$ cat src/rtl/oflow_core_pkg.sv
// Shared constants and state type for the oflow core FSMs.
// Used by the top FSM, the FE FSM and the registration sequencer.
package oflow_core_pkg;

  localparam int PE_NUM          = 24;
  localparam int SET_LEN         = 8;
  localparam int REMAIN_BBOX_LEN = 5;
  localparam int PE_IDX_LEN      = 5;

  localparam logic [REMAIN_BBOX_LEN-1:0] PE_NUM_W =
    REMAIN_BBOX_LEN'(PE_NUM);

  typedef enum logic [2:0] {
    IDLE,
    WAIT_FE,
    ISSUE,
    WAIT_REG,
    SET_DONE
  } reg_seq_state_t;

  // Bboxes in the current set: a partial last set
  // when 0 < remain < PE_NUM, otherwise a full set.
  function automatic logic [REMAIN_BBOX_LEN-1:0] set_size(
    input logic [REMAIN_BBOX_LEN-1:0] remain
  );
    if (remain != '0 && remain < PE_NUM_W)
      return remain;
    return PE_NUM_W;
  endfunction

endpackage

$ cat src/rtl/oflow_reg_pe_iter.sv
// PE iterator for the registration sequencer.
// Ports: clk, reset_N, load (clear + latch n_set_in), n_set_in,
//        adv (step to next PE), pe_sel, last_pe (pe_sel == n_set-1).
module oflow_reg_pe_iter
  import oflow_core_pkg::*;
(
  input  logic                       clk,
  input  logic                       reset_N,
  input  logic                       load,
  input  logic [REMAIN_BBOX_LEN-1:0] n_set_in,
  input  logic                       adv,
  output logic [PE_IDX_LEN-1:0]      pe_sel,
  output logic                       last_pe
);

  localparam logic [REMAIN_BBOX_LEN-1:0] ONE =
    REMAIN_BBOX_LEN'(1);

  logic [REMAIN_BBOX_LEN-1:0] n_set;

  always_ff @(posedge clk or negedge reset_N) begin
    if (!reset_N) begin
      pe_sel <= '0;
      n_set  <= '0;
    end else if (load) begin
      pe_sel <= '0;
      n_set  <= n_set_in;
    end else if (adv) begin
      pe_sel <= pe_sel + PE_IDX_LEN'(1);
    end
  end

  assign last_pe =
    (REMAIN_BBOX_LEN'(pe_sel) == n_set - ONE);

endmodule

$ cat src/rtl/oflow_core_fsm_reg_seq.sv
// Registration sequencer: walks the PEs of each finished set
// through the shared registration engine, one bbox at a time.
// Ports: clk, reset_N, start_pe, num_of_sets, counter_of_remain_bboxes,
//        done_fe, done_reg -> start_reg, pe_sel, done_registration,
//        counter_set_reg, done_frame, busy.
module oflow_core_fsm_reg_seq
  import oflow_core_pkg::*;
(
  input  logic                       clk,
  input  logic                       reset_N,
  input  logic                       start_pe,
  input  logic [SET_LEN-1:0]         num_of_sets,
  input  logic [REMAIN_BBOX_LEN-1:0] counter_of_remain_bboxes,
  input  logic                       done_fe,
  input  logic                       done_reg,
  output logic                       start_reg,
  output logic [PE_IDX_LEN-1:0]      pe_sel,
  output logic                       done_registration,
  output logic [SET_LEN-1:0]         counter_set_reg,
  output logic                       done_frame,
  output logic                       busy
);

  reg_seq_state_t state_q;
  reg_seq_state_t state_d;

  logic [SET_LEN-1:0] num_sets_q;
  logic               zero_frame_q;

  logic accept;
  logic zero_frame;
  logic iter_load;
  logic iter_adv;
  logic last_pe;
  logic last_set;

  assign accept     = (state_q == IDLE) && start_pe &&
                      (num_of_sets != '0);
  assign zero_frame = (state_q == IDLE) && start_pe &&
                      (num_of_sets == '0);
  assign iter_load  = (state_q == WAIT_FE) && done_fe;
  assign iter_adv   = (state_q == WAIT_REG) && done_reg &&
                      !last_pe;
  assign last_set   =
    (counter_set_reg + SET_LEN'(1) == num_sets_q);

  oflow_reg_pe_iter u_pe_iter (
    .clk      (clk),
    .reset_N  (reset_N),
    .load     (iter_load),
    .n_set_in (set_size(counter_of_remain_bboxes)),
    .adv      (iter_adv),
    .pe_sel   (pe_sel),
    .last_pe  (last_pe)
  );

  always_ff @(posedge clk or negedge reset_N) begin
    if (!reset_N)
      state_q <= IDLE;
    else
      state_q <= state_d;
  end

  always_comb begin
    state_d = state_q;
    unique case (state_q)
      IDLE:
        if (accept)
          state_d = WAIT_FE;
      WAIT_FE:
        if (done_fe)
          state_d = ISSUE;
      ISSUE:
        state_d = WAIT_REG;
      WAIT_REG:
        if (done_reg)
          state_d = last_pe ? SET_DONE : ISSUE;
      SET_DONE:
        state_d = last_set ? IDLE : WAIT_FE;
      default:
        state_d = IDLE;
    endcase
  end

  always_ff @(posedge clk or negedge reset_N) begin
    if (!reset_N) begin
      num_sets_q      <= '0;
      counter_set_reg <= '0;
      zero_frame_q    <= 1'b0;
    end else begin
      zero_frame_q <= zero_frame;
      if (accept) begin
        num_sets_q      <= num_of_sets;
        counter_set_reg <= '0;
      end else if (state_q == SET_DONE &&
                   counter_set_reg != num_sets_q) begin
        counter_set_reg <= counter_set_reg + SET_LEN'(1);
      end
    end
  end

  // An empty frame completes one cycle after start_pe
  // without ever leaving IDLE.
  assign start_reg         = (state_q == ISSUE);
  assign done_registration = (state_q == SET_DONE);
  assign done_frame        =
    ((state_q == SET_DONE) && last_set) || zero_frame_q;
  assign busy              = (state_q != IDLE);

endmodule

$ cat config.mk
export PLATFORM = asap7
export DESIGN_NAME = oflow_core_fsm_reg_seq
export DESIGN_NICKNAME = d
export VERILOG_FILES = /design/src/rtl/oflow_core_pkg.sv /design/src/rtl/oflow_reg_pe_iter.sv /design/src/rtl/oflow_core_fsm_reg_seq.sv
export SDC_FILE = /design/constraint.sdc
export NUM_CORES = 1
export LEC_CHECK = 0
export BUFFER_PORTS_ARGS = -buffer_cell BUFx2_ASAP7_75t_R
export CAP_MARGIN = 20
export CORE_AREA = 1 1 9.2 9.4
export CORNER = TC
export DETAILED_ROUTE_END_ITERATION = 12
export DIE_AREA = 0 0 10.2 10.4
export PLACE_DENSITY = 0.73
export SETUP_SLACK_MARGIN = 2.0
export SYNTH_ARGS = -nofsm -noshare
export SYNTH_HDL_FRONTEND = slang
export SYNTH_SLANG_ARGS = --single-unit
$ cat constraint.sdc
# times in ps, capacitances in fF
create_clock -name clk -period 270 [get_ports clk]
set_input_delay 27 -clock clk [delete_from_list [all_inputs] [get_ports clk]]
set_output_delay 27 -clock clk [all_outputs]
set_load 2 [all_outputs]
==> results.txt <==
----------------------------------------------------
[Status]
  Status ... finished, violations left
  Violated checks ... setup timing

[Drt]
  DRC violation count after routing ... 0
  DRC violation total after the first TritonRoute iteration ... 40
  Number of vias after detailed routing ... 2292
  Number of antenna-violating nets in the routed design ... 0
  Total detailed-routing wirelength ... 589 um
  Via count normalized by instance count ... 5.85
  Number of iterations in the first detailed-routing pass ... 3
  WL/cell ... 1.50 um

[Synthesis]
  Area fraction of the dominant cell type after synthesis ... 39.0%
  Number of warnings printed during yosys synthesis ... 1
  Largest cells by area after synthesis ... DFFASRHQNx1_ASAP7_75t_R (39%), XNOR2x2_ASAP7_75t_R (7.1%), NOR2x1_ASAP7_75t_R (4.8%), XNOR2x1_ASAP7_75t_R (4.2%), INVx1_ASAP7_75t_R (4.0%)
  Post-synth design cell area ... 29.2 um^2
  Total of flip-flops plus latches after synthesis ... 30
  Cell accounting for the most synthesized area ... DFFASRHQNx1_ASAP7_75t_R
  Post-synthesis average cell area ... 0.143 um^2
  Share of synthesized area occupied by flip-flops and latches ... 39.0%
  Post-Syn Instances ... 204
  Distinct cells, synth ... 36
  Most common flop cell mapped by yosys ... DFFASRHQNx1_ASAP7_75t_R
  Ys async rst share ... 100%

[Worst setup path]
  Critical path endpoint category ... output port
  Required time of the critical path ... 243 ps
  Category of the worst setup path launch point ... flip-flop
  Destination of the worst register-to-register timing path ... state_q[1]
  Reg2Reg Setup Slack ... -14 ps
  Critical path fanouts, max ... 6
  Depth of the most critical reg-to-reg path ... 6
  Data arrival time at the worst-slack endpoint ... 318 ps
  Reg2reg start ... u_pe_iter.n_set[1]
  Path type of the worst setup path ... reg2out

[STA]
  Setup repair after global routing missed its margin ... yes
  Final Worst Setup Slack ... -74.8 ps
  Final number of max-transition violations ... 0
  Worst hold slack across all endpoints ... 6.54 ps
  Worst slew margin relative to its limit ... 58.0%
  Setup-failing EPs final ... 10
  Slew at the pin closest to its max-slew limit ... 135 ps
  Total negative setup slack ... -124 ps
  Final worst-path cycle share ... 128%
  Hold Fails Final Rpt ... 0
  Clock period minus final worst setup slack ... 345 ps
  Skew final ... 6.59 ps
  Fmax achieved ... 2900 MHz

[Clock network]
  Clock slew seen by the registers of the worst setup and hold paths ... 35 ps
  Buffer levels on the longest clock path ... 2
  H-tree lvl count ... 2
  Cts bufs inserted ... 5
  Clock tree from TritonCTS ... done
  Clock Root Buffer ... BUFx2_ASAP7_75t_R
  Clock sinks ... 30
  Latest clock arrival within the worst-skew pair ... 53 ps

[Finish]
  Fraction of layout instances using a drive strength above 1 ... 47.0%
  Final layout net count ... 349
  Fill cell instance count of the final layout ... 357
  Layout overhead on the synthesized area ... 39.0%
  Inserted Diodes ... 0

[Pwr]
  Maximum VDD drop ... 5590 uV
  Static Leak ... 30.7 nW
  Total power density per cell area ... 25700 nW/um^2

[Floorplanning]
  I/O pin total ... 35
  Die H ... 10.4 um
  Starting density of the core ... 44.2%
  DIE AREA ... 106 um^2
  Horizontal die dimension ... 10.2 um
  Placement Rows ... 30
  Area inside the core boundary ... 66.0 um^2

[Worst hold path]
  Launch point of the worst hold path ... counter_of_remain_bboxes[0]
  Hold Path Cell Cnt ... 3
  Classification of the worst-slack hold path ... in2reg
  Hold path endpoint ... u_pe_iter.n_set[0]

[Global route]
  GRT overflow ... 0
  Vias in the first global route ... 2251
  Global routing usage summed across all routing layers ... 7.17%
  Global-route wire length before repair ... 978 um
  Maximum number of pins on one net before global-route repair ... 31

[Placement]
  Placement Setup Slack ... -16.9 ps
  Global placer's final weighted congestion ... 0.558
  Dpl hpwl ... 459 um
  Input/output buffers ... 34

[Flow run]
  Max Cap Violations ... 0

----------------------------------------------------
==> cells in the final DEF, fill, tap and decap left out, types with 3 or more instances in the layout <==
cell	count
AO21x2_ASAP7_75t_R	6
OA211x2_ASAP7_75t_R	6
INVx1_ASAP7_75t_R	27
AND5x1_ASAP7_75t_R	3
TIEHIx1_ASAP7_75t_R	30
NOR3x1_ASAP7_75t_R	4
BUFx2_ASAP7_75t_R	52
AO22x1_ASAP7_75t_R	3
BUFx6f_ASAP7_75t_R	4
BUFx3_ASAP7_75t_R	50
AND4x1_ASAP7_75t_R	4
NOR2x1_ASAP7_75t_R	16
NAND2x1_ASAP7_75t_R	4
DFFASRHQNx1_ASAP7_75t_R	30
AND2x2_ASAP7_75t_R	3
OAI21x1_ASAP7_75t_R	4
AO21x1_ASAP7_75t_R	8
OA21x2_ASAP7_75t_R	9
OR5x1_ASAP7_75t_R	3
AND3x1_ASAP7_75t_R	8
OR3x1_ASAP7_75t_R	11
XNOR2x1_ASAP7_75t_R	7
OR4x1_ASAP7_75t_R	5
XNOR2x2_ASAP7_75t_R	13
AOI21x1_ASAP7_75t_R	5
==> where the power goes <==
group          leakage [nW]  total (mW)  switching, mW  internal, mW
logic                  24.4       0.667          0.280         0.387
registers              5.28       0.279         0.0603         0.218
clock network         0.989      0.0974         0.0491        0.0484
total                  30.7        1.04          0.389         0.654
==> how the worst max path moves through the flow <==
stage | from | to | slack [ps] | cells after the start
final | counter_set_reg[2] | done_frame | -75 | 7
after global routing | counter_set_reg[2] | done_frame | -84 | 7
after CTS | counter_set_reg[2] | done_frame | -77 | 7
after detailed placement | counter_set_reg[2] | counter_set_reg[5] | -17 | 6
after global placement | counter_set_reg[2] | done_frame | -12 | 7
after floorplan | u_pe_iter.pe_sel[1] | state_q[1] | -7 | 6
==> per-stage QoR <==
| step | instances | power [mW] | instance area (um^2) | util, % |
|---|---|---|---|---|
| after floorplan | 233 | 0.721 | 30.5 | - |
| after global placement | 364 | 0.924 | 38.1 | 57.7 |
| after detailed placement | 364 | 0.931 | 38.1 | 57.7 |
| after CTS | 390 | 1.04 | 40.3 | 61.1 |
| after global routing | 392 | 1.08 | 40.6 | 61.4 |
| final | 392 | 1.04 | 40.6 | 61.4 |
==> cell type report <==
class	instances	area (um^2)	area share (%)
Clock buffer	7	0.744	1.83
Clock inverter	1	0.0875	0.216
Inverter	28	1.24	3.06
Tap cell	60	1.75	4.31
Multi-Input combinational cell	135	15.7	38.6
Tie cell	30	1.31	3.24
Sequential cell	30	11.4	28.0
Timing Repair Buffer	101	8.38	20.7
==> critical path: stages, from the launching register on <==
cell and delay [ps]:
DFFASRHQNx1_ASAP7_75t_R 84, OR4x2_ASAP7_75t_R 61, AND3x1_ASAP7_75t_R 22, OA21x2_ASAP7_75t_R 23, OA211x2_ASAP7_75t_R 32, OAI21x1_ASAP7_75t_R 12, OAI21x1_ASAP7_75t_R 11, BUFx3_ASAP7_75t_R 21
==> timing repair <==
| item | 4_1_cts | 5_1_grt |
|---|---|---|
| hold buffers | 14 | 0 |
| setup buffers | 4 | 2 |
| endpoints found under the setup margin | 14 | 13 |
| pin swaps | 16 | 7 |
| hold endpoints to repair | 43 | 0 |
| gates resized for setup | 2 | 1 |
==> synth_stat cells (4+ instances only) <==
master / instances
AO21x2_ASAP7_75t_R: 5
OR4x1_ASAP7_75t_R: 5
DFFASRHQNx1_ASAP7_75t_R: 30
OAI21x1_ASAP7_75t_R: 4
OA21x2_ASAP7_75t_R: 9
NAND2x1_ASAP7_75t_R: 4
OR3x1_ASAP7_75t_R: 11
INVx1_ASAP7_75t_R: 27
XNOR2x1_ASAP7_75t_R: 7
XNOR2x2_ASAP7_75t_R: 13
OA211x2_ASAP7_75t_R: 6
AND3x1_ASAP7_75t_R: 8
AOI21x1_ASAP7_75t_R: 5
NOR3x1_ASAP7_75t_R: 4
AND4x1_ASAP7_75t_R: 4
NOR2x1_ASAP7_75t_R: 16
BUFx3_ASAP7_75t_R: 6
AO21x1_ASAP7_75t_R: 9
==> routing by layer <==
metal  up-vias  track usage (%)  routed length, um
M7           -                0                  0
M4          22             2.67                 56
M5           0             2.27                 21
M1         907                -                  -
M6           0                0                  0
M3         118             14.5                294
M2        1245             15.6                216
==> logic make-up after synthesis <==
family / after synthesis / share of synthesized area (%)
simple gates: 69 / 24.4
other cells: 1 / 0.150
xor+xnor: 22 / 12.4
flops: 30 / 39.0
buf+inv: 38 / 7.20
compound gates: 44 / 16.8
Note: power is estimated with default switching activity, not from simulation.
